The PDK used here is ASAP7 with modified .lib files: the timing, capacitance and power values were changed, while the .lef, .gds and wire RC files are unchanged. All results below are for the modified .lib, and differ from what the original PDK gives.

<file path="src/rtl/sort4_engine.sv">
// Four-word buffer sorted in place by odd-even transposition, then drained in order.
// Define SORT4_DESCEND_EN for descending output (maximum first).

module sort4_cas #(
  parameter int WIDTH = 32
) (
  input  logic [WIDTH-1:0] lo,
  input  logic [WIDTH-1:0] hi,
  output logic             swap
);
`ifdef SORT4_DESCEND_EN
  assign swap = $signed(lo) < $signed(hi);
`else
  assign swap = $signed(lo) > $signed(hi);
`endif
endmodule

module sort4_engine #(
  parameter int WIDTH = 32
) (
  input  logic             clk,
  input  logic             rst,
  input  logic             in_valid,
  output logic             in_ready,
  input  logic [WIDTH-1:0] in_data,
  output logic             out_valid,
  input  logic             out_ready,
  output logic [WIDTH-1:0] out_data,
  output logic             busy
);
  localparam logic [1:0] LOAD  = 2'd0;
  localparam logic [1:0] SORT  = 2'd1;
  localparam logic [1:0] DRAIN = 2'd2;

  logic [1:0]            state;
  logic [3:0][WIDTH-1:0] bank;
  logic [1:0]            wr_idx, rd_idx, pass;
  logic [2:0]            swap;

  // swap[g] compares neighbours (g, g+1); even passes use 0 and 2, odd passes use 1
  for (genvar g = 0; g < 3; g++) begin : g_cas
    sort4_cas #(.WIDTH(WIDTH)) u_cas (
      .lo   (bank[g]),
      .hi   (bank[g+1]),
      .swap (swap[g])
    );
  end

  always_ff @(posedge clk) begin
    if (rst) begin
      state  <= LOAD;
      bank   <= '0;
      wr_idx <= 2'd0;
      rd_idx <= 2'd0;
      pass   <= 2'd0;
    end else begin
      case (state)
        LOAD: if (in_valid) begin
          bank[wr_idx] <= in_data;
          wr_idx       <= wr_idx + 2'd1;
          if (wr_idx == 2'd3) begin
            state <= SORT;
            pass  <= 2'd0;
          end
        end
        SORT: begin
          if (!pass[0]) begin
            if (swap[0]) begin
              bank[0] <= bank[1];
              bank[1] <= bank[0];
            end
            if (swap[2]) begin
              bank[2] <= bank[3];
              bank[3] <= bank[2];
            end
          end else if (swap[1]) begin
            bank[1] <= bank[2];
            bank[2] <= bank[1];
          end
          pass <= pass + 2'd1;
          if (pass == 2'd3) begin
            state  <= DRAIN;
            rd_idx <= 2'd0;
          end
        end
        DRAIN: if (out_ready) begin
          rd_idx <= rd_idx + 2'd1;
          if (rd_idx == 2'd3) state <= LOAD;
        end
        default: state <= LOAD;
      endcase
    end
  end

  assign in_ready  = (state == LOAD);
  assign out_valid = (state == DRAIN);
  assign out_data  = out_valid ? bank[rd_idx] : '0;
  assign busy      = (state != LOAD) || (wr_idx != 2'd0);

endmodule

</file>
<file path="config.mk">
export PLATFORM = asap7
export DESIGN_NAME = sort4_engine
export DESIGN_NICKNAME = d
export VERILOG_FILES = /design/src/rtl/sort4_engine.sv
export SDC_FILE = /design/constraint.sdc
export NUM_CORES = 1
export LEC_CHECK = 0
export BUFFER_PORTS_ARGS = -buffer_cell BUFx4_ASAP7_75t_R
export CORE_ASPECT_RATIO = 0.7
export CORE_MARGIN = 0.75
export CORE_UTILIZATION = 50
export CORNER = WC
export CTS_CLUSTER_DIAMETER = 15
export DETAILED_ROUTE_END_ITERATION = 7
export PLACE_DENSITY_LB_ADDON = 0.15
export SETUP_SLACK_MARGIN = 2.0
export SLEW_MARGIN = 30
export SYNTH_ARGS = -nofsm -noshare
export SYNTH_HDL_FRONTEND = slang
export SYNTH_SLANG_ARGS = --single-unit
export WC_NLDM_LIB_FILES = /design/modified/asap7sc7p5t_AO_RVT_SS_nldm_211120.lib /design/modified/asap7sc7p5t_INVBUF_RVT_SS_nldm_220122.lib /design/modified/asap7sc7p5t_OA_RVT_SS_nldm_211120.lib /design/modified/asap7sc7p5t_SIMPLE_RVT_SS_nldm_211120.lib /design/modified/asap7sc7p5t_SEQ_RVT_SS_nldm_220123.lib
</file>
<file path="constraint.sdc">
# times in ps, capacitances in fF
create_clock -name clk -period 793 [get_ports clk]
set_clock_uncertainty 10 [all_clocks]
set_input_delay 39.65 -clock clk [delete_from_list [all_inputs] [get_ports clk]]
set_output_delay 39.65 -clock clk [all_outputs]
set_load 1 [all_outputs]
</file>
<file path="asap7_excerpts/config.mk">
# Some lines of asap7/config.mk
# The design's config.mk overrides what is set with ?=.
export DONT_USE_CELLS          = *x1p*_ASAP7* *xp*_ASAP7*
export DONT_USE_CELLS          += SDF* ICG*
export MIN_ROUTING_LAYER       ?= M2
export MIN_CLK_ROUTING_LAYER   ?= M4
export MAX_ROUTING_LAYER       ?= M7
</file>
<file path="asap7_excerpts/tech.lef">
# Some lines of asap7/lef/asap7_tech_1x_201209.lef
LAYER M1
  TYPE ROUTING ;
  DIRECTION VERTICAL ;
  PITCH 0.036 ;
  WIDTH 0.018 ;
END M1
LAYER M2
  TYPE ROUTING ;
  DIRECTION HORIZONTAL ;
  WIDTH 0.018 ;
  PITCH 0.045 0.036 ;
END M2
LAYER M3
  TYPE ROUTING ;
  DIRECTION VERTICAL ;
  PITCH 0.036 ;
  WIDTH 0.018 ;
END M3
LAYER M4
  TYPE ROUTING ;
  DIRECTION HORIZONTAL ;
  PITCH 0.048 ;
  WIDTH 0.024 ;
END M4
LAYER M5
  TYPE ROUTING ;
  DIRECTION VERTICAL ;
  PITCH 0.048 ;
  WIDTH 0.024 ;
END M5
LAYER M6
  TYPE ROUTING ;
  DIRECTION HORIZONTAL ;
  PITCH 0.064 ;
  WIDTH 0.032 ;
END M6
LAYER M7
  TYPE ROUTING ;
  DIRECTION VERTICAL ;
  PITCH 0.064 ;
  WIDTH 0.032 ;
  TYPE ROUTING ;
  DIRECTION VERTICAL ;
END M7
# Some lines of asap7/lef/asap7sc7p5t_28_R_1x_220121a.lef
SITE asap7sc7p5t
  CLASS CORE ;
  SIZE 0.054 BY 0.270 ;
END asap7sc7p5t
</file>
<file path="asap7_excerpts/setRC.tcl">
# Some lines of asap7/setRC.tcl
# Resistance in kohm and capacitance in fF, per um of wire. Final timing uses extracted values instead.
set_layer_rc -layer M2 -resistance 4.62311E-02 -capacitance 1.84542E-01
set_layer_rc -layer M3 -resistance 3.63251E-02 -capacitance 1.53955E-01
set_layer_rc -layer M4 -resistance 2.03083E-02 -capacitance 1.89434E-01
set_layer_rc -layer M5 -resistance 1.93005E-02 -capacitance 1.71593E-01
set_layer_rc -layer M6 -resistance 1.18619E-02 -capacitance 1.76146E-01
set_layer_rc -layer M7 -resistance 1.25311E-02 -capacitance 1.47030E-01
set_wire_rc -signal -resistance 3.23151E-02 -capacitance 1.73323E-01
set_wire_rc -clock -resistance 5.13971E-02 -capacitance 1.44549E-01
</file>
<file path="asap7_excerpts/modified/cells.lib">
/* modified .lib (not the original values) */
/* Excerpt of the modified library that the flow read. Cells: for some kinds of gate, the type with
   the most total area after synthesis of the first run. It also covers part of the worst setup path
   after layout of the first run. Some of that path's arcs have their delay table, with only the
   index points near the path's slews and loads. Of an arc's conditions, only those that set its
   delay on the path are kept. Further tables are examples, with their first few index points only.
   Units and nominal conditions, the same in each file, are given once. Everything else is left out.
   */
/* /design/modified/asap7sc7p5t_AO_RVT_SS_nldm_211120.lib (modified) */
library (asap7sc7p5t_AO_RVT_SS_nldm_211120) {
  delay_model : table_lookup;
  capacitive_load_unit (1,ff);
  leakage_power_unit : "1pW";
  time_unit : "1ps";
  voltage_unit : "1V";
  nom_voltage : 0.63;
  lu_table_template (delay_template_7x7_x1) {
    variable_1 : input_net_transition;
    variable_2 : total_output_net_capacitance;
  }
  cell (AOI211x1_ASAP7_75t_R) {
    area : 0.17496;
    leakage_power () {
      value : 2431.56;
    }
    pin (Y) {
      direction : output;
      function : "(!A1 * !B * !C) + (!A2 * !B * !C)";
      max_capacitance : 46.08;
      timing () {
        related_pin : "A1";
        timing_sense : negative_unate;
        timing_type : combinational;
        cell_rise (delay_template_7x7_x1) {
          index_1 ("40, 80, 160");
          index_2 ("0.72, 1.44");
          values ( \
            "38.7618, 49.31", \
            "44.912, 57.0669", \
            "51.6217, 66.5438" \
          );
        }
      }
    }
    pin (A1) {
      direction : input;
      capacitance : 0.844411;
    }
    pin (A2) {
      direction : input;
      capacitance : 0.935577;
    }
    pin (B) {
      direction : input;
      capacitance : 0.910329;
    }
    pin (C) {
      direction : input;
      capacitance : 1.00389;
    }
  }
}
/* /design/modified/asap7sc7p5t_INVBUF_RVT_SS_nldm_220122.lib (modified) */
library (asap7sc7p5t_INVBUF_RVT_SS_nldm_211120) {
  lu_table_template (delay_template_7x7_x1) {
    variable_1 : input_net_transition;
    variable_2 : total_output_net_capacitance;
  }
  cell (BUFx2_ASAP7_75t_R) {
    area : 0.0729;
    leakage_power () {
      value : 2602.54;
    }
    pin (Y) {
      direction : output;
      function : "A";
      max_capacitance : 92.16;
    }
    pin (A) {
      direction : input;
      capacitance : 0.521695;
    }
  }
  cell (BUFx6f_ASAP7_75t_R) {
    area : 0.1458;
    pin (Y) {
      direction : output;
      function : "A";
      max_capacitance : 184.32;
      timing () {
        related_pin : "A";
        timing_sense : positive_unate;
        timing_type : combinational;
        cell_fall (delay_template_7x7_x1) {
          index_1 ("40, 80, 160");
          index_2 ("5.76, 11.52, 23.04, 46.08");
          values ( \
            "66.8545, 76.4579, 93.4886, 126.053", \
            "84.6182, 94.7945, 112.218, 144.802", \
            "108.13, 119.014, 137.138, 170.082" \
          );
        }
      }
    }
    pin (A) {
      direction : input;
      capacitance : 1.15282;
    }
  }
  cell (INVx1_ASAP7_75t_R) {
    area : 0.04374;
    leakage_power () {
      value : 876.876;
    }
    pin (Y) {
      direction : output;
      function : "!A";
      max_capacitance : 46.08;
    }
    pin (A) {
      direction : input;
      capacitance : 0.636643;
    }
  }
  cell (INVx2_ASAP7_75t_R) {
    area : 0.05832;
    pin (Y) {
      direction : output;
      function : "!A";
      max_capacitance : 92.16;
      timing () {
        related_pin : "A";
        timing_sense : negative_unate;
        timing_type : combinational;
        cell_fall (delay_template_7x7_x1) {
          index_1 ("80, 160, 320");
          index_2 ("1.44, 2.88");
          values ( \
            "30.2172, 40.9125", \
            "40.6637, 55.3973", \
            "54.449, 75.3361" \
          );
        }
      }
    }
    pin (A) {
      direction : input;
      capacitance : 1.2203;
    }
  }
}
/* /design/modified/asap7sc7p5t_OA_RVT_SS_nldm_211120.lib (modified) */
library (asap7sc7p5t_OA_RVT_SS_nldm_211120) {
  lu_table_template (delay_template_7x7_x1) {
    variable_1 : input_net_transition;
    variable_2 : total_output_net_capacitance;
  }
  power_lut_template (power_template_7x7_x1) {
    variable_1 : input_transition_time;
    variable_2 : total_output_net_capacitance;
  }
  cell (OA211x2_ASAP7_75t_R) {
    area : 0.11664;
    leakage_power () {
      value : 2446.74;
    }
    pin (Y) {
      direction : output;
      function : "(A1 * B * C) + (A2 * B * C)";
      max_capacitance : 92.16;
      internal_power () {
        related_pin : "C";
        when : "(!A1 * A2 * B)";
        rise_power (power_template_7x7_x1) {
          index_1 ("5, 10, 20");
          index_2 ("1.44, 2.88");
          values ( \
            "0.072102, 0.0739915", \
            "0.071763, 0.073658", \
            "0.071166, 0.0732115" \
          );
        }
      }
    }
    pin (A1) {
      direction : input;
      capacitance : 0.393691;
    }
    pin (A2) {
      direction : input;
      capacitance : 0.418821;
    }
    pin (B) {
      direction : input;
      capacitance : 0.3175;
    }
    pin (C) {
      direction : input;
      capacitance : 0.326386;
    }
  }
  cell (OAI22x1_ASAP7_75t_R) {
    area : 0.1458;
    pin (Y) {
      direction : output;
      function : "(!A1 * !A2) + (!B1 * !B2)";
      max_capacitance : 46.08;
      timing () {
        related_pin : "B1";
        timing_sense : negative_unate;
        timing_type : combinational;
        when : "(A1 * A2 * !B2)";
        cell_rise (delay_template_7x7_x1) {
          index_1 ("40, 80, 160");
          index_2 ("0.72, 1.44, 2.88");
          values ( \
            "31.8063, 38.1315, 49.5886", \
            "39.5352, 47.1732, 60.6495", \
            "49.8232, 59.4278, 76.4323" \
          );
        }
      }
    }
    pin (A1) {
      direction : input;
      capacitance : 0.858145;
    }
    pin (A2) {
      direction : input;
      capacitance : 0.978567;
    }
    pin (B1) {
      direction : input;
      capacitance : 0.783151;
    }
    pin (B2) {
      direction : input;
      capacitance : 0.903469;
    }
  }
}
/* /design/modified/asap7sc7p5t_SIMPLE_RVT_SS_nldm_211120.lib (modified) */
library (asap7sc7p5t_SIMPLE_RVT_SS_nldm_211120) {
  lu_table_template (delay_template_7x7_x1) {
    variable_1 : input_net_transition;
    variable_2 : total_output_net_capacitance;
  }
  power_lut_template (power_template_7x7_x1) {
    variable_1 : input_transition_time;
    variable_2 : total_output_net_capacitance;
  }
  cell (AND2x2_ASAP7_75t_R) {
    area : 0.08748;
    leakage_power () {
      value : 2574.64;
    }
    pin (Y) {
      direction : output;
      function : "(A * B)";
      max_capacitance : 92.16;
      timing () {
        related_pin : "A";
        timing_sense : positive_unate;
        timing_type : combinational;
        cell_rise (delay_template_7x7_x1) {
          index_1 ("5, 10");
          index_2 ("1.44, 2.88");
          values ( \
            "31.4481, 37.7538", \
            "33.0328, 39.3354" \
          );
        }
      }
    }
    pin (A) {
      direction : input;
      capacitance : 0.380372;
    }
    pin (B) {
      direction : input;
      capacitance : 0.41683;
    }
  }
  cell (MAJx2_ASAP7_75t_R) {
    area : 0.13122;
    leakage_power () {
      value : 2717.56;
    }
    pin (Y) {
      direction : output;
      function : "(A * B) + (A * C) + (B * C)";
      max_capacitance : 92.16;
      timing () {
        related_pin : "A";
        timing_sense : positive_unate;
        timing_type : combinational;
        cell_rise (delay_template_7x7_x1) {
          index_1 ("5, 10, 20");
          index_2 ("1.44, 2.88, 5.76");
          values ( \
            "43.7598, 51.8873, 65.9618", \
            "45.8649, 53.9697, 68.0613", \
            "50.2768, 58.3639, 72.4287" \
          );
        }
      }
    }
    pin (A) {
      direction : input;
      capacitance : 0.466939;
    }
    pin (B) {
      direction : input;
      capacitance : 0.878833;
    }
    pin (C) {
      direction : input;
      capacitance : 0.741402;
    }
  }
  cell (NAND2x1_ASAP7_75t_R) {
    area : 0.08748;
    leakage_power () {
      value : 1795.02;
    }
    pin (Y) {
      direction : output;
      function : "(!A) + (!B)";
      max_capacitance : 46.08;
      timing () {
        related_pin : "A";
        timing_sense : negative_unate;
        timing_type : combinational;
        cell_rise (delay_template_7x7_x1) {
          index_1 ("5, 10");
          index_2 ("0.72, 1.44, 2.88");
          values ( \
            "20.8328, 27.4385, 40.3718", \
            "23.1211, 29.7836, 42.7705" \
          );
        }
      }
      internal_power () {
        related_pin : "B";
        rise_power (power_template_7x7_x1) {
          index_1 ("5, 10");
          index_2 ("0.72, 1.44, 2.88");
          values ( \
            "0.134706, 0.138919, 0.141984", \
            "0.129173, 0.134449, 0.138103" \
          );
        }
      }
    }
    pin (A) {
      direction : input;
      capacitance : 0.952646;
    }
    pin (B) {
      direction : input;
      capacitance : 0.952177;
    }
  }
  cell (NOR2x1_ASAP7_75t_R) {
    area : 0.08748;
    leakage_power () {
      value : 2312.83;
    }
    pin (Y) {
      direction : output;
      function : "(!A * !B)";
      max_capacitance : 46.08;
    }
    pin (A) {
      direction : input;
      capacitance : 0.742762;
    }
    pin (B) {
      direction : input;
      capacitance : 0.754967;
    }
  }
  cell (NOR2x2_ASAP7_75t_R) {
    area : 0.1458;
    pin (Y) {
      direction : output;
      function : "(!A * !B)";
      max_capacitance : 92.16;
      timing () {
        related_pin : "B";
        timing_sense : negative_unate;
        timing_type : combinational;
        cell_fall (delay_template_7x7_x1) {
          index_1 ("40, 80");
          index_2 ("5.76, 11.52");
          values ( \
            "47.3979, 66.977", \
            "64.7227, 88.2165" \
          );
        }
      }
    }
    pin (A) {
      direction : input;
      capacitance : 1.43;
    }
    pin (B) {
      direction : input;
      capacitance : 1.5225;
    }
  }
  cell (OR3x1_ASAP7_75t_R) {
    area : 0.08748;
    leakage_power () {
      value : 2211.2;
    }
    pin (Y) {
      direction : output;
      function : "(A) + (B) + (C)";
      max_capacitance : 46.08;
    }
    pin (A) {
      direction : input;
      capacitance : 0.527212;
    }
    pin (B) {
      direction : input;
      capacitance : 0.490467;
    }
    pin (C) {
      direction : input;
      capacitance : 0.490967;
    }
  }
  cell (OR5x1_ASAP7_75t_R) {
    area : 0.11664;
    pin (Y) {
      direction : output;
      function : "(A) + (B) + (C) + (D) + (E)";
      max_capacitance : 46.08;
      timing () {
        related_pin : "E";
        timing_sense : positive_unate;
        timing_type : combinational;
        cell_fall (delay_template_7x7_x1) {
          index_1 ("20, 40");
          index_2 ("0.72, 1.44, 2.88, 5.76");
          values ( \
            "84.7704, 92.9139, 105.767, 126.548", \
            "88.3162, 96.4554, 109.342, 130.098" \
          );
        }
      }
    }
    pin (A) {
      direction : input;
      capacitance : 0.463736;
    }
    pin (B) {
      direction : input;
      capacitance : 0.417349;
    }
    pin (C) {
      direction : input;
      capacitance : 0.415866;
    }
    pin (D) {
      direction : input;
      capacitance : 0.417095;
    }
    pin (E) {
      direction : input;
      capacitance : 0.452803;
    }
  }
  cell (XNOR2x2_ASAP7_75t_R) {
    area : 0.16038;
    leakage_power () {
      value : 4099.95;
    }
    pin (Y) {
      direction : output;
      function : "(A * B) + (!A * !B)";
      max_capacitance : 92.16;
      timing () {
        related_pin : "A";
        timing_sense : positive_unate;
        timing_type : combinational;
        when : "B";
        cell_rise (delay_template_7x7_x1) {
          index_1 ("5, 10, 20");
          index_2 ("1.44, 2.88, 5.76");
          values ( \
            "31.9036, 37.7915, 47.9646", \
            "33.2277, 39.1176, 49.2917", \
            "35.8372, 41.7163, 51.8936" \
          );
        }
      }
    }
    pin (A) {
      direction : input;
      capacitance : 0.739797;
    }
    pin (B) {
      direction : input;
      capacitance : 0.704209;
    }
  }
}
/* /design/modified/asap7sc7p5t_SEQ_RVT_SS_nldm_220123.lib (modified) */
library (asap7sc7p5t_SEQ_RVT_SS_nldm_220123) {
  lu_table_template (delay_template_7x7) {
    variable_1 : input_net_transition;
    variable_2 : total_output_net_capacitance;
  }
  power_lut_template (passive_power_template_7x1) {
    variable_1 : input_transition_time;
  }
  cell (DFFHQNx1_ASAP7_75t_R) {
    area : 0.2916;
    leakage_power () {
      value : 2613.04;
    }
    pin (QN) {
      direction : output;
      function : "IQN";
      max_capacitance : 46.08;
      timing () {
        related_pin : "CLK";
        timing_sense : non_unate;
        timing_type : rising_edge;
        cell_rise (delay_template_7x7) {
          index_1 ("20, 40, 80");
          index_2 ("2.88, 5.76");
          values ( \
            "107.759, 131.831", \
            "115.508, 139.576", \
            "127.322, 151.392" \
          );
        }
      }
    }
    pin (CLK) {
      direction : input;
      capacitance : 0.428772;
      internal_power () {
        when : "(!D * !QN)";
        fall_power (passive_power_template_7x1) {
          index_1 ("5, 10, 20");
          values ( \
            "0.293346, 0.291979, 0.289316" \
          );
        }
      }
    }
    pin (D) {
      direction : input;
      capacitance : 0.503737;
    }
    ff (IQN,IQNN) {
      clocked_on : "CLK";
      next_state : "!D";
    }
  }
}
</file>
Results with the modified .lib:
Word level (Yosys, flattened, before mapping). Cells that the tools add are included.

Logic and storage cells: 74. Register bits: 136. Output and inout bits: 35. Input port bits: 36.

Muxes and demuxes: 26. Add/sub/neg operators: 3. Reductions and logical operators: 15. Eq/ne operators: 16. Magnitude comparators: 6.

Operators with widths (count): 2-to-1 mux 64 bit (4); one-hot mux 128 bit (2 select lines) (1); 2-to-1 mux 32 bit (5); bitwise mux 128 bit (1); 2-to-1 mux 128 bit (1); > comparator 32 bit (3); binary-select mux 32 bit (select 2 bit) (1); demux 32 bit (select 2 bit) (1); 2-to-1 mux 2 bit (9); AND reduction 4 bit (4); != test 2 x 1 -> 1 bit (second input constant) (5); != test 3 x 2 -> 1 bit (second input constant) (3); == test 2 bit (second input constant) (4); one-hot mux 2 bit (2 select lines) (2); nonzero test 2 bit (4); adder 2 x 1 -> 2 bit (second input constant) (3); < comparator 2 x 3 -> 1 bit (second input constant) (2); != test 2 bit (second input constant) (3); one-hot mux 2 bit (3 select lines) (1); AND reduction 3 bit (2); AND reduction 5 bit (1); == test 2 x 1 -> 1 bit (second input constant) (1); greater-or-equal comparator 2 x 1 -> 1 bit (second input constant) (1); logical NOT 2 bit (1); 3 further kinds (3).

Depth between registers and ports, before layout. Gate-level depths: netlist of the first run.

Depth in word-level cells: 7. Mapped depth: 13. Depth with buffers taken out: 9.

Modules after synthesis. A second synthesis of the first run with hierarchy kept.

Cell total of the unflattened synthesis: 1360. Area total of the unflattened synthesis: 171.694 µm².

By module, submodules not included: sort4_engine (cells an instance 988, sequential area each 39.658 µm², area each 133.597 µm², instances 1); sort4_cas (cells an instance 124, sequential area each 0.000 µm², area each 12.699 µm², instances 3).

Least setup slack after synthesis of the first run. OpenSTA, ideal clock, no wires.

Kind: reg2reg. From: reg bank[3] (netlist bit). To: reg bank[34] (netlist bit). Arrival: 803.6 ps. Path buffers: 4. Slack: -53.8 ps. Data required time: 749.8 ps. Clock period less this slack: 846.8 ps. Cell stages (with the launch flop): 14. Setup time: 33.2 ps. Cells stage by stage: DFFHQNx1 -> BUFx6f -> XNOR2x1 -> OA211x2 -> OA211x2 -> OA31x2 -> OA31x2 -> OR5x1 -> AND3x2 -> BUFx12f -> NAND2x2 -> BUFx6f -> OA211x2 -> BUFx3.

Word-level cells in the longest chain between the ends: 3.

RTL lines: start, declared (RTL line 36) `logic [3:0][WIDTH-1:0] bank;`; start signal, assigned by index (RTL line 59) `bank[wr_idx] <= in_data;`; > comparator 32 bit (RTL line 14) `assign swap = $signed(lo) > $signed(hi);`; != test 3 x 2 -> 1 bit (no source line); AND reduction 4 bit (no source line).

No other way between the ends. A chain may end at the register's enable or synchronous reset.

Worst setup path after layout of the first run.
From: reg bank[89] (netlist bit). To: reg bank[91] (netlist bit).

Word-level cells in the longest chain between the ends: 3. Elaborated cells between the ends (all ways): 5. Those cells by class: order compare: 2; eq/ne: 2; reduce/logical: 1.

RTL lines (RTL line): > comparator 32 bit (14); != test 3 x 2 -> 1 bit (no source line); AND reduction 4 bit (no source line) *.

Every way passes the cells marked *; elsewhere a longest branch is shown, timed or not.

The excerpt's cells in the synthesized netlist of the first run.
Cells by type: DFFHQNx1 (count 136, total area 39.658 µm²); OA211x2 (count 239, total area 27.877 µm²); NAND2x1 (count 167, total area 14.609 µm²); AOI211x1 (count 67, total area 11.722 µm²); XNOR2x2 (count 62, total area 9.944 µm²); BUFx2 (count 116, total area 8.456 µm²); BUFx6f (count 35, total area 5.103 µm²); INVx1 (count 104, total area 4.549 µm²); AND2x2 (count 37, total area 3.237 µm²); MAJx2 (count 15, total area 1.968 µm²); NOR2x1 (count 11, total area 0.962 µm²); OAI22x1 (count 6, total area 0.875 µm²); OR3x1 (count 10, total area 0.875 µm²); OR5x1 (count 2, total area 0.233 µm²); INVx2 (count 3, total area 0.175 µm²); NOR2x2 (count 1, total area 0.146 µm²); other types (32) (count 456, total area 50.578 µm²); total (count 1467, total area 180.967 µm²).

Slew, load and delay along the final worst setup path of the first run. Extracted parasitics: loads include the wires, and delays are computed at the effective capacitance, not at the whole load.

Kind: reg2reg. Clock arrival at the launching flip-flop: 215.1 ps.

Arcs: DFFHQNx1 (pins CLK->QN, edge in and out rise->rise, wire delay to the input 0.0 ps, input transition 36.8 ps, fanout 4, load capacitance 4.05 fF, cell delay 123.7 ps, output arrival 338.8 ps); INVx2 (pins A->Y, edge in and out rise->fall, wire delay to the input 0.9 ps, input transition 87.5 ps, fanout 2, load capacitance 1.27 fF, cell delay 29.8 ps, output arrival 369.5 ps); AO22x2 (pins B2->Y, edge in and out fall->fall, wire delay to the input 0.1 ps, input transition 32.2 ps, fanout 3, load capacitance 1.92 fF, cell delay 69.4 ps, output arrival 438.9 ps); OR5x1 (pins E->Y, edge in and out fall->fall, wire delay to the input 0.1 ps, input transition 31.2 ps, fanout 1, load capacitance 2.39 fF, cell delay 103.2 ps, output arrival 542.3 ps); OR4x1 (pins B->Y, edge in and out fall->fall, wire delay to the input 0.6 ps, input transition 51.7 ps, fanout 3, load capacitance 5.39 fF, cell delay 106.7 ps, output arrival 649.6 ps); OAI22x1 (pins B1->Y, edge in and out fall->rise, wire delay to the input 1.8 ps, input transition 82.9 ps, fanout 1, load capacitance 1.50 fF, cell delay 48.1 ps, output arrival 699.5 ps); AO31x2 (pins B->Y, edge in and out rise->rise, wire delay to the input 0.2 ps, input transition 63.0 ps, fanout 2, load capacitance 1.60 fF, cell delay 76.5 ps, output arrival 776.3 ps); AO21x2 (pins A2->Y, edge in and out rise->rise, wire delay to the input 0.2 ps, input transition 33.4 ps, fanout 5, load capacitance 6.31 fF, cell delay 80.8 ps, output arrival 857.3 ps); NOR2x2 (pins B->Y, edge in and out rise->fall, wire delay to the input 0.5 ps, input transition 78.3 ps, fanout 4, load capacitance 6.14 fF, cell delay 65.3 ps, output arrival 923.0 ps); BUFx6f (pins A->Y, edge in and out fall->fall, wire delay to the input 0.2 ps, input transition 69.1 ps, fanout 10, load capacitance 12.97 fF, cell delay 89.8 ps, output arrival 1013.0 ps); AOI211x1 (pins A1->Y, edge in and out fall->rise, wire delay to the input 5.3 ps, input transition 58.0 ps, fanout 1, load capacitance 0.89 fF, cell delay 44.2 ps, output arrival 1062.5 ps).

Arrival: 1062.5 ps. Data required time: 957.7 ps. Slack: -104.8 ps.

Results with the modified .lib:
==> results of run 1 <==
## cells in the mapped netlist, types with 9 or more instances
library cell,instances
NAND2x1_ASAP7_75t_R,167
AND2x2_ASAP7_75t_R,37
INVx1_ASAP7_75t_R,104
OR3x1_ASAP7_75t_R,10
AO22x1_ASAP7_75t_R,12
MAJx2_ASAP7_75t_R,15
AOI22x1_ASAP7_75t_R,9
AO21x1_ASAP7_75t_R,122
AOI211x1_ASAP7_75t_R,67
BUFx6f_ASAP7_75t_R,35
AND3x1_ASAP7_75t_R,14
NOR2x1_ASAP7_75t_R,11
DFFHQNx1_ASAP7_75t_R,136
AOI221x1_ASAP7_75t_R,12
XNOR2x2_ASAP7_75t_R,62
AND4x1_ASAP7_75t_R,12
BUFx2_ASAP7_75t_R,116
OA211x2_ASAP7_75t_R,239
OA21x2_ASAP7_75t_R,83
AOI21x1_ASAP7_75t_R,67
BUFx3_ASAP7_75t_R,42
XOR2x2_ASAP7_75t_R,14
## area by class of cell
cell class,count,area share
inverters,107,0.02267
well taps,116,0.01570
flip-flops and latches,136,0.1845
clock buffers,24,0.02890
clock inverters,8,0.002436
multi-input cells,1026,0.5525
repair buffers,431,0.1933
## flip-flops by register name, summed over array words and instances (netlist names)
signal	cells
wr_idx	2
rd_idx	2
pass	2
state	2
bank	128
## metrics by stage
| stage | power (mW) | setup TNS [ps] | area [µm²] |
|---|---|---|---|
| after floorplan | 0.2650 | -2499 | 181.2 |
| after global placement | 0.3058 | -6356 | 194.3 |
| after detailed placement | 0.3069 | -6908 | 195.8 |
| after CTS | 0.5129 | -7631 | 213.4 |
| after global routing | 0.5316 | -11128 | 215.4 |
| final | 0.5179 | -9721 | 215.4 |
## power breakdown
group          internal (mW)  switching (mW)  total, mW
logic                 0.0815           0.105      0.191
clock network          0.123          0.0764      0.200
registers              0.115          0.0124      0.128
total                  0.320           0.194      0.518
## kinds of logic (layout without fill, tap and decap cells)
group | count (synthesis) | count (layout) | synth area share
AND/OR/NAND/NOR | 281 | 281 | 0.1418
XOR/XNOR | 77 | 77 | 0.06832
adder cells (fa/ha/maj) | 15 | 15 | 0.01088
buffers and inverters | 305 | 570 | 0.1278
flip-flops | 136 | 136 | 0.2191
AO/OA/AOI/OAI | 653 | 653 | 0.4321
## critical path, stage by stage (launching register included)
cell,delay (ps)
DFFHQNx1_ASAP7_75t_R,124
INVx2_ASAP7_75t_R,30
AO22x2_ASAP7_75t_R,69
OR5x1_ASAP7_75t_R,103
OR4x1_ASAP7_75t_R,107
OAI22x1_ASAP7_75t_R,48
AO31x2_ASAP7_75t_R,77
AO21x2_ASAP7_75t_R,81
NOR2x2_ASAP7_75t_R,65
BUFx6f_ASAP7_75t_R,90
AOI211x1_ASAP7_75t_R,44
## metal layers
layer | vias up | share of wire
M7 | - | 0
M6 | 0 | 0
M5 | 0 | 0.021
M4 | 140 | 0.15
M3 | 1346 | 0.44
M2 | 8906 | 0.39
M1 | 5776 | -
## worst min-delay path by stage
| stage | from | to | slack (ps) |
|---|---|---|---|
| finish | in_data[16] | bank[112] | 8 |
| global route | in_data[16] | bank[112] | 2 |
| CTS | in_data[16] | bank[112] | 3 |
| detailed placement | bank[19] | bank[19] | 120 |
| global placement | bank[18] | bank[18] | 118 |
| floorplan | in_data[21] | bank[85] | 71 |
## timing repair
| item | CTS | global route |
|---|---|---|
| setup buffers | 8 | 3 |
| hold endpoints to repair | 135 | 0 |
| gates cloned | 6 | 1 |
| hold buffers | 91 | 0 |
| endpoints found under the setup margin | 153 | 158 |
| pin swaps | 41 | 28 |
==> results.txt, run 1 <==
* Net count after synthesis: 1503
* GP Congestion: 0.6083
* Length of routed wiring on M2: 2.154 mm
* Amount of wire on M4 after detailed routing: a little over 800 µm
- The floorplan step defined a die boundary enclosing around 420 µm².
- M4 usage in global routing: 0.04904
* Horizontal extent of the die: between 20 and 25 µm
- Most frequently used flop master after synthesis: DFFHQNx1_ASAP7_75t_R
* Total track usage: 0.1560
* Area contributors post-synth: DFFHQNx1_ASAP7_75t_R (22%), OA211x2_ASAP7_75t_R (15%), NAND2x1_ASAP7_75t_R (8.1%), AOI211x1_ASAP7_75t_R (6.5%), AO21x1_ASAP7_75t_R (5.9%)
- Via count of the first global-routing pass: 13901
- Number of filler cells placed in the layout: 1943
- Dividing the detail-routed wire length by the instance count gives 2.989 µm.
- Clock H-tree levels: 4
- Hold Path Depth: 5
- Utilization after layout: 0.6066
* CP Data Required Time: between 900 and 1000 ps
* Synthesized netlist cell count: 1467
- The library cells used most frequently in the layout, excluding fill and tap cells, are BUFx2_ASAP7_75t_R (272), OA211x2_ASAP7_75t_R (239), NAND2x1_ASAP7_75t_R (156), DFFHQNx1_ASAP7_75t_R (132), AO21x1_ASAP7_75t_R (121).
- Via count: ~16000
- The startpoint identified for the worst register-to-register timing path is bank[89].
* Worst hold slack: a little over 8 ps
- Pre-CTS setup slack: -93.87 ps
* Count of unique library cells instantiated by Yosys: between 40 and 50
- Most common cell after layout, fill and taps aside: BUFx2_ASAP7_75t_R
* Layout net count: about 1800
- Unrepaired setup endpoints after global routing: true
- Critical Path End Type: flip-flop
* Routing usage on M3: 0.2856
- The endpoint identified for the worst register-to-register timing path is bank[91].
* Cell count after placement: around 1700
- In this run the worst hold path is classified as in -> reg.
- The average instance in the mapped netlist occupies ~0.12 µm².
* Sequential-to-total area share from yosys stat: 0.2191
- TritonCTS clock tree: built
* Number of primary I/O pins: between 70 and 80
- The floorplan has 58 rows.
* GRT M2 Usage: 0.3996
- Entering global routing, the biggest net connects 58 pins.
* Number of buffers inserted by port buffering: 70
- The total area inside the core boundary comes to 355.2 µm².
- Worst reg2reg setup slack: -105 ps
- Post-synthesis sequential element count: 136
* Detailed placer's ending HPWL: roughly 3.6 mm
- In this run the worst setup path begins at bank[89].
* Min setup slack post-route: -104.8 ps
- Synth top area share: 0.2191
- Final number of hold-violating endpoints: 0
- Lkg Pwr: ~4300 nW
- Outcome: finished with violations
* Post-layout min period: roughly 900 ps
* Count of endpoints failing setup in the final report: 137
- The critical path is of the reg -> reg type.
* Number of buffers created by CTS: 17
- The checks that failed: negative setup slack.
* Library cell used as clock root buffer: BUFx8_ASAP7_75t_R
- In the routed design, unresolved DRC markers number 0.
- Total power per unit cell area: 2404 nW/µm²
* Category of the worst setup path launch point: flip-flop
* Count of TritonRoute iterations in the first routing pass: 4
- Data arrives at the worst endpoint at 1063 ps.
- The routed design uses roughly 2.4 mm of M3 wire.
* Layer with the highest usage after global routing: M2
- Least-Margin Pin Slew: 214.9 ps
* Proportion of layout cells with a drive suffix above 1: 0.5624
- VDD sags by at most 1.270 mV.
* Synth async-reset ratio: 0
- After global routing the overflow that remains totals 0.
- Clock-pin slew was measured on the worst setup and hold paths at 37 ps.
- The total count of max-transition violations in the final report was 0.
* Post-synthesis instance area: 181.0 µm²
- Measured against its own limit, the worst slew margin works out to 0.3285.
- For the worst flop-to-flop path, the logic depth is 10.
- 0 antenna diodes ended up in the layout.
- Post-synth top area cell: DFFHQNx1_ASAP7_75t_R
- Multi-input combinational cell area: 119.0 µm²
* Sinks on Clock Net: 136
- Final cell count without fillers: between 1500 and 2000
- Y dimension of the die: around 17 µm
- For this run, the top clock speed supported by timing is approximately 1100 MHz.
* Clock Path Buffers: 2
- Total detailed-routing wirelength: about 5.5 mm
- The first global-routing pass estimated between 8 and 9 mm of wire.
* Area added between synthesis and finish: 19.05%
- Using the TritonRoute via totals, the vias-per-cell ratio works out to approximately 8.7.
- Detailed router's first-iteration violation count: ~380
- Skew-Pair Late Insertion Delay: around 220 ps
- Max Cap Violations: 0
- Biggest fanout along the worst timing path: 10
- The critical path ends at bank[91].
- Area used by sequential logic in the layout: 39.75 µm²
- Final period util: 1.132
- For this run, the number of Yosys warnings is 1.
- The initial utilization of the core area, before any placement, comes to 0.5095.
* ANT nets after route: 0
Power figures use the tool's default switching activity.
==> inputs of run 2 (changes only) <==
--- a/config.mk
+++ b/config.mk
@@ -17,5 +17,7 @@
 export SLEW_MARGIN = 30
 export SYNTH_ARGS = -nofsm -noshare
 export SYNTH_HDL_FRONTEND = slang
+export SYNTH_HIERARCHICAL = 1
+export SYNTH_MINIMUM_KEEP_SIZE = 0
 export SYNTH_SLANG_ARGS = --single-unit
 export WC_NLDM_LIB_FILES = /design/modified/asap7sc7p5t_AO_RVT_SS_nldm_211120.lib /design/modified/asap7sc7p5t_INVBUF_RVT_SS_nldm_220122.lib /design/modified/asap7sc7p5t_OA_RVT_SS_nldm_211120.lib /design/modified/asap7sc7p5t_SIMPLE_RVT_SS_nldm_211120.lib /design/modified/asap7sc7p5t_SEQ_RVT_SS_nldm_220123.lib
Results with the modified .lib:
==> results.txt, run 2 <==
* Final number of hold-violating endpoints: 0 (unchanged)
- Synth warnings: 35 (+34)
- The floorplan die width was 23.65 µm (-2.4%).
* Worst hold slack: 6.969 ps (-1.254 ps)
- Clock transition at the registers of the reported paths: 36 ps (about the same)
* Initial core utilization: 0.5039 (-0.005631)
- Core ar.: 340.7 µm² (-4.1%)
* Utilization after layout: 0.6493 (+0.04273)
- The total track usage was 0.1588 (+0.002752).
- Routed vias/inst: 8.262 (-5.6%)
- The wire length of the first global-routing pass is 7.720 mm (-4.1%).
- Register bank with the most flops: bank
- The data arrival time of the critical path was 1161 ps (+98 ps).
* Detailed placer's ending HPWL: 3.349 mm (-7.4%)
- The worst register-to-register path begins at bank[73].
- The pre-CTS setup slack is -240.1 ps (-146.2 ps).
- Synth async-reset ratio: 0 (unchanged)
* Lkg Pwr: 4498 nW (+3.9%)
- Type of the setup path with the least slack: reg -> reg
* Net count after synthesis: 1396 (-7.1%)
- The number of instances in the placed design is 1732 (+1.6%).
- The relative contribution of sequential cells to total power is 0.229 (-0.018).
- Number of buffers created by CTS: 17 (unchanged)
- Clock H-tree levels: 4 (unchanged)
* Most used standard cells in the synthesized netlist: INVx1_ASAP7_75t_R (251), OA211x2_ASAP7_75t_R (191), DFFHQNx1_ASAP7_75t_R (136)
- Via count of the first global-routing pass: 13693 (-1.5%)
* Synth top area share: 0.2310 (+0.01184)
- The portion of total power attributed to combinational logic was 0.393 (+0.025).
- Total detailed-routing wirelength: 5.451 mm (-1.3%)
- The critical path required time was 953 ps (-5 ps).
* Clock Path Buffers: 2 (unchanged)
- Tightest Hold Check Type: in -> reg
- Biggest fanout along the worst timing path: 12 (+2)
- Per-instance average area after synthesis: 0.1262 µm² (+2.3%)
* Residual DRC count: 0 (unchanged)
* Max-slew violations: 0 (unchanged)
- Flip-flop count of the largest register, all copies and words added: 128 (unchanged)
- Area added between synthesis and finish: 28.86%
- GP Congestion: 0.6381 (+4.9%)
- Post-synthesis sequential element count: 136 (unchanged)
- Count of endpoints failing setup in the final report: 129 (-5.8%)
- Final cell area excluding filler cells: 221.2 µm² (+2.7%)
- Y dimension of the die: 17.00 µm (-2.4%)
- The number of cells produced by synthesis was 1360 (-7.3%).
- Detailed router's first-iteration violation count: 336 (-11%)
* Layout net count: 1834 (+4.5%)
- The shortest clock period the worst path allows after layout was 1001 ps (+103.1 ps).
- STA classifies the critical path startpoint as a flip-flop.
* Most frequently used flop master after synthesis: DFFHQNx1_ASAP7_75t_R
- The cell area after placement came to 195.0 µm² (-0.41%).
- The number of iterations in the first detailed-routing pass is 5 (+1).
* Start point of the worst hold path: in_data[21]
- Most frequent cell after synthesis: INVx1_ASAP7_75t_R
- Number of primary I/O pins: 71 (unchanged)
- Switching power share of the total: 0.3664 (-0.008323)
* Final cell count without fillers: 1925 (+4.2%)
* Post-synthesis instance area: 171.7 µm² (-5.1%)
- The transition time at the pin with the least slew margin is 208.4 ps (-6.435 ps).
- The headroom to the max-slew limit was 0.3487 (+0.02011).
* Max Cap Violations: 0 (unchanged)
- Critical Path End Type: flip-flop
* ANT nets after route: 0 (unchanged)
- Unrepaired setup endpoints after global routing: true
- The worst-case vdd ir drop was 1.355 mV (+6.7%).
* Library cell used as clock root buffer: BUFx8_ASAP7_75t_R
- Overflow after GRT: 0 (unchanged)
- Via count: 15904 (-1.6%)
- TritonCTS built the clock tree.
- Failing checks: negative setup slack
- The fmax came to 999.1 MHz (-10%).
- The library cell used most frequently in the layout, excluding fill and tap cells, is BUFx2_ASAP7_75t_R.
* CP Launch Point: bank[73]
* Skew-Pair Late Insertion Delay: 216 ps (-4 ps)
* Proportion of layout cells with a drive suffix above 1: 0.5588 (-0.003548)
- Clk network pwr share: 0.377 (-0.008)
- Sinks on Clock Net: 136 (unchanged)
- The post-synthesis cell type count came to 36 (-25%).
- Area of the die: 402.1 µm² (-4.7%)
- The total number of placement rows is 57 (-1.7%).
- The net load switching power is 197.4 µW (+1.7%).
- Outcome: finished with violations
- Final period util: 1.262 (+0.1301)
- Most frequent cells in the layout: BUFx2_ASAP7_75t_R (361), INVx1_ASAP7_75t_R (215), OA211x2_ASAP7_75t_R (192), DFFHQNx1_ASAP7_75t_R (133), NAND2x1_ASAP7_75t_R (110)
* Maximum number of pins on one net before global-route repair: 55 (-5.2%)
- The final worst slack is -207.9 ps (-103.1 ps).
- Total power per unit cell area: 2435 nW/µm² (+1.3%)
* Routed wirelength normalized by instance count: 2.832 µm (-5.3%)
* Post-synth top area cell: DFFHQNx1_ASAP7_75t_R
* Internal power contribution: 336.8 µW (+5.4%)
* Sequential-to-total area share from yosys stat: 0.2310 (+0.01184)
* Number of antenna diodes: 0 (unchanged)
- After synthesis, the cell types taking the most area are DFFHQNx1_ASAP7_75t_R (23%), OA211x2_ASAP7_75t_R (13%), AOI211x1_ASAP7_75t_R (9.8%), INVx1_ASAP7_75t_R (6.4%), AOI22x1_ASAP7_75t_R (6.2%).
* Number of buffers inserted by port buffering: 70 (unchanged)
## run 2: cell count changes in the layout (fill, tap and decap cells not counted), sizes merged, moves of 29 or more
cell    change
OA211      -47
AOI22      +64
AOI21      -62
OA21       -32
AOI211     +29
NAND2      -59
INV       +143
BUF       +132
AO21      -103
## run 2: final timing paths
kind                                  to  slack, ps  depth (start not counted)
worst min register to register  bank[97]        102                          1
worst max-delay path            bank[34]       -208                         14
worst max register to register  bank[34]       -208                         14
worst min-delay path            bank[85]          7                          5
## run 2: power by group through the flow
stage,registers (mW),clock network [mW],logic [mW]
final,0.124,0.203,0.212
after global routing,0.124,0.210,0.220
after CTS,0.123,0.203,0.202
after detailed placement,0.128,0,0.185
after global placement,0.128,0,0.183
after floorplan,0.132,0,0.136
## run 2: cell type report
cell class	count	area (µm²)
tap	114	3.324
multi-input combinational	830	105.6
fill	1784	119.5
inverter	252	11.63
clock buffer	26	6.546
clock inverter	6	0.3937
sequential	136	39.72
timing repair buffer	561	53.98
## run 2: cell families (layout without fill, tap and decap cells)
kind of cell | after synthesis | count (layout) | share of synthesized area
AO/OA/AOI/OAI | 535 | 536 | 0.4240
XOR/XNOR | 67 | 67 | 0.06360
adder cells (fa/ha/maj) | 33 | 33 | 0.02522
buffers and inverters | 395 | 845 | 0.1545
flip-flops | 136 | 136 | 0.2310
AND/OR/NAND/NOR | 194 | 194 | 0.1017
## run 2: worst max-delay path: stages (launching register included)
cell and delay, ps:
DFFHQNx1_ASAP7_75t_R 106, INVx2_ASAP7_75t_R 39, XNOR2x2_ASAP7_75t_R 58, OA211x2_ASAP7_75t_R 71, AO21x1_ASAP7_75t_R 57, AO221x1_ASAP7_75t_R 74
OA211x2_ASAP7_75t_R 67, OA31x2_ASAP7_75t_R 48, OR3x1_ASAP7_75t_R 54, OA211x2_ASAP7_75t_R 85, OA21x2_ASAP7_75t_R 49, BUFx6f_ASAP7_75t_R 61
BUFx12f_ASAP7_75t_R 60, OA211x2_ASAP7_75t_R 73, AOI211x1_ASAP7_75t_R 35
## run 2: metrics by stage
| step | setup TNS (ps) | power (mW) |
|---|---|---|
| 2_1_floorplan | -12562 | 0.2681 |
| 3_3_place_gp | -20631 | 0.3103 |
| 3_5_place_dp | -21498 | 0.3125 |
| 4_1_cts | -22384 | 0.5287 |
| 5_1_grt | -25835 | 0.5540 |
| 6_report | -23991 | 0.5387 |
## run 2: layer usage
metal	up-vias	routed length (µm)	GRT usage
M7	-	0	0
M1	5719	-	-
M6	0	0	0
M4	98	913	0.06172
M3	1388	2507	0.3067
M2	8699	1955	0.3830
M5	0	75	0.02320
## run 2: timing repair
| item | in CTS | in global routing |
|---|---|---|
| pin swaps | 6 | 19 |
| hold buffers | 92 | 3 |
| setup buffers | 32 | 16 |
| hold endpoints to repair | 135 | 45 |
| setup endpoints to repair | 163 | 147 |
| resized for setup | 96 | 41 |
| gates cloned | 11 | 7 |
==> inputs of run 3 (changes only) <==
--- a/config.mk
+++ b/config.mk
@@ -8,7 +8,7 @@
 export BUFFER_PORTS_ARGS = -buffer_cell BUFx4_ASAP7_75t_R
 export CORE_ASPECT_RATIO = 0.7
 export CORE_MARGIN = 0.75
-export CORE_UTILIZATION = 50
+export CORE_UTILIZATION = 30
 export CORNER = WC
 export CTS_CLUSTER_DIAMETER = 15
 export DETAILED_ROUTE_END_ITERATION = 7
Results with the modified .lib:
==> results.txt, run 3 (synthesis gave the netlist of run 2 again) <==
- The number of top-level pins came to 71 (unchanged).
- Initial core utilization: 0.3049 (-0.1989)
- The multi-input combinational cell area is 107.6 µm² (+1.8%).
* Clock H-tree levels: 4 (unchanged)
* Min setup slack post-route: -217.3 ps (-9.379 ps)
- Rel. slew slack: 0.3434 (-0.005284)
- The worst hold margin was 12.11 ps (+5.145 ps).
* Final number of hold-violating endpoints: 0 (unchanged)
* Proportion of layout cells with a drive suffix above 1: 0.5870 (+0.02821)
* Layer with the highest usage after global routing: M2
- The cell area after placement is 197.5 µm² (+1.3%).
* Max Cap Violations: 0 (unchanged)
* Number of buffers inserted by port buffering: 70 (unchanged)
* Routed wirelength normalized by instance count: 2.975 µm (+5.1%)
- The number of flip-flops under the largest register name came to 128 (unchanged).
- Worst voltage drop across the vdd grid: 1.979 mV (+46%)
- The design area came to 229.3 µm² (+3.6%).
- The number of nets with antenna violations after routing was 0 (unchanged).
- Final period util: 1.274 (+0.01183)
* Worst reg2reg setup slack: -217 ps (-9 ps)
* Core ar.: 563.0 µm² (+65%)
- Number of rows created at floorplan: 73 (+28%)
* Number of buffers created by CTS: 17 (unchanged)
* TritonCTS clock tree: built
- The number of sinks handled by clock tree synthesis came to 136 (unchanged).
- Arrival time worst endpoint: 1172 ps (+12 ps)
- The number of vias per cell was 7.889 (-4.5%).
* GRT M2 Usage: 0.2901 (-0.09293)
- CP Data Required Time: 955 ps (+2 ps)
* Cell class contributing the biggest share of worst-path delay: compound AO/OA/AOI/OAI gates
* Delay of the slowest cell on the worst path: 107 ps (about the same)
- The total count of max-transition violations in the final report came to 0 (unchanged).
- Crit path buf inv count: 2 (-1)
- Register bank with the most flops: bank
* Failing checks: negative setup slack
- The shortest clock period the worst path allows after layout was 1010 ps (+9.379 ps).
- Clock Path Buffers: 2 (unchanged)
* Unrepaired setup endpoints after global routing: true
* Routing usage on M3: 0.1886 (-0.1180)
* Detailed placer's ending HPWL: 3.861 mm (+15%)
- The area occupied by registers is 39.73 µm² (about the same).
* Category of the worst setup path launch point: flip-flop
- The filler cell count is 2833 (+59%).
- The total number of nets in the final design came to 1856 (+1.2%).
* Residual DRC count: 0 (unchanged)
- Least-Margin Pin Slew: 210.1 ps (+1.691 ps)
- Y dimension of the die: 21.52 µm (+27%)
- The largest net degree at the start of global routing came to 45 (-18%).
- First-pass GRT wire length: 8.158 mm (+5.7%)
- Area added between synthesis and finish: 33.54%
- In this design, the critical path's most frequently occurring cell is OA211x2_ASAP7_75t_R.
- Area of the die: 647.5 µm² (+61%)
- The vias after detailed routing was 15905 (+0.0063%).
- Overflow after GRT: 0 (unchanged)
* Type of the setup path with the least slack: reg -> reg
- Total detailed-routing wirelength: 5.998 mm (+10%)
- Utilization after layout: 0.4072 (-0.2421)
* Fmax: 989.8 MHz (-0.93%)
- Total track usage: 0.1058 (-0.05301)
- Count of TritonRoute iterations in the first routing pass: 4 (-1)
- Count of endpoints failing setup in the final report: 140 (+8.5%)
- The number of global-route vias before repair was 13309 (-2.8%).
- The final weighted congestion of routability-driven global placement came to 0.5666 (-11%).
- The run finished, with violations left.
- The library cells used most frequently in the layout, excluding fill and tap cells, are BUFx2_ASAP7_75t_R (377), INVx1_ASAP7_75t_R (211), OA211x2_ASAP7_75t_R (191), DFFHQNx1_ASAP7_75t_R (132), AOI211x1_ASAP7_75t_R (96).
- Skew-Pair Late Insertion Delay: 222 ps (+6 ps)
- The power density over the cells is 2383 nW/µm² (-2.1%).
- Most common cell after layout, fill and taps aside: BUFx2_ASAP7_75t_R
- The critical path goes through INVx2 -> XNOR2x2 -> OA211x2 -> AO21x1 -> AO221x1 -> OA211x2 -> OA31x2 -> OR3x1 -> OA211x2 -> OA211x2 -> BUFx6f -> OA211x2 -> AOI211x1.
- The antenna diode count came to 0 (unchanged).
* Critical Path End Type: flip-flop
- Horizontal extent of the die: 30.09 µm (+27%)
* Tightest Hold Check Type: in -> reg
- The clock-pin slew on the worst setup and hold paths was 37 ps (about the same).
- The root buffer cell chosen for the clock tree is BUFx8_ASAP7_75t_R.
- Critical Path Slowest Stage Cell: DFFHQNx1_ASAP7_75t_R
- Post-route setup TNS: -24152 ps (-160.8 ps)
- Lkg Pwr: 4760 nW (+5.8%)
* Biggest fanout along the worst timing path: 11 (-1)
* Detailed router's first-iteration violation count: 342 (+1.8%)
* M4 usage in global routing: 0.02366 (-0.03806)
* Pre-CTS setup slack: -205.0 ps (+35.14 ps)
run 3: cell type report:
cell class                 instances  area share
inverter                         252     0.05087
multi-input combinational        829      0.4693
tap                              183     0.02327
clock buffer                      21     0.02652
sequential                       136      0.1733
clock inverter                    11    0.003307
timing repair buffer             584      0.2535
run 3: what timing repair did:
action	in CTS	in global routing
pin swaps	10	73
gates cloned	8	20
gates resized for setup	93	185
endpoints found under the setup margin	160	159
hold buffers	102	0
setup buffers	22	20
endpoints found under the hold margin	135	0
run 3: path summary, 6_finish.rpt:
kind	to	depth (start not counted)	startpoint
setup / recovery	bank[85]	13	bank[74]
hold / removal	rd_idx[1]	5	out_ready
hold reg to reg	bank[112]	1	bank[112]
setup reg to reg	bank[85]	13	bank[74]
run 3: where the power goes:
group,internal [mW],switching (mW),leakage [nW]
clock,0.122,0.0808,195
combinational,0.0987,0.117,4270
sequential,0.116,0.00761,298
run 3: layer usage:
layer	routed length [µm]	part of all wire
M2	2745	0.46
M3	2596	0.43
M4	601	0.10
M5	54	0.0090
M6	0	0
M7	0	0
run 3: through the flow:
stage	total power, mW	instances
floorplan	0.2681	1360
global placement	0.3165	1807
detailed placement	0.3172	1813
CTS	0.5374	1977
global route	0.5665	2016
finish	0.5464	2016
run 3: worst min-delay path: cells and delay by family:
kind                   cells  cell delay, ps
AO/OA/AOI/OAI              2             107
buffers and inverters      2              98
AND/OR/NAND/NOR            1              24
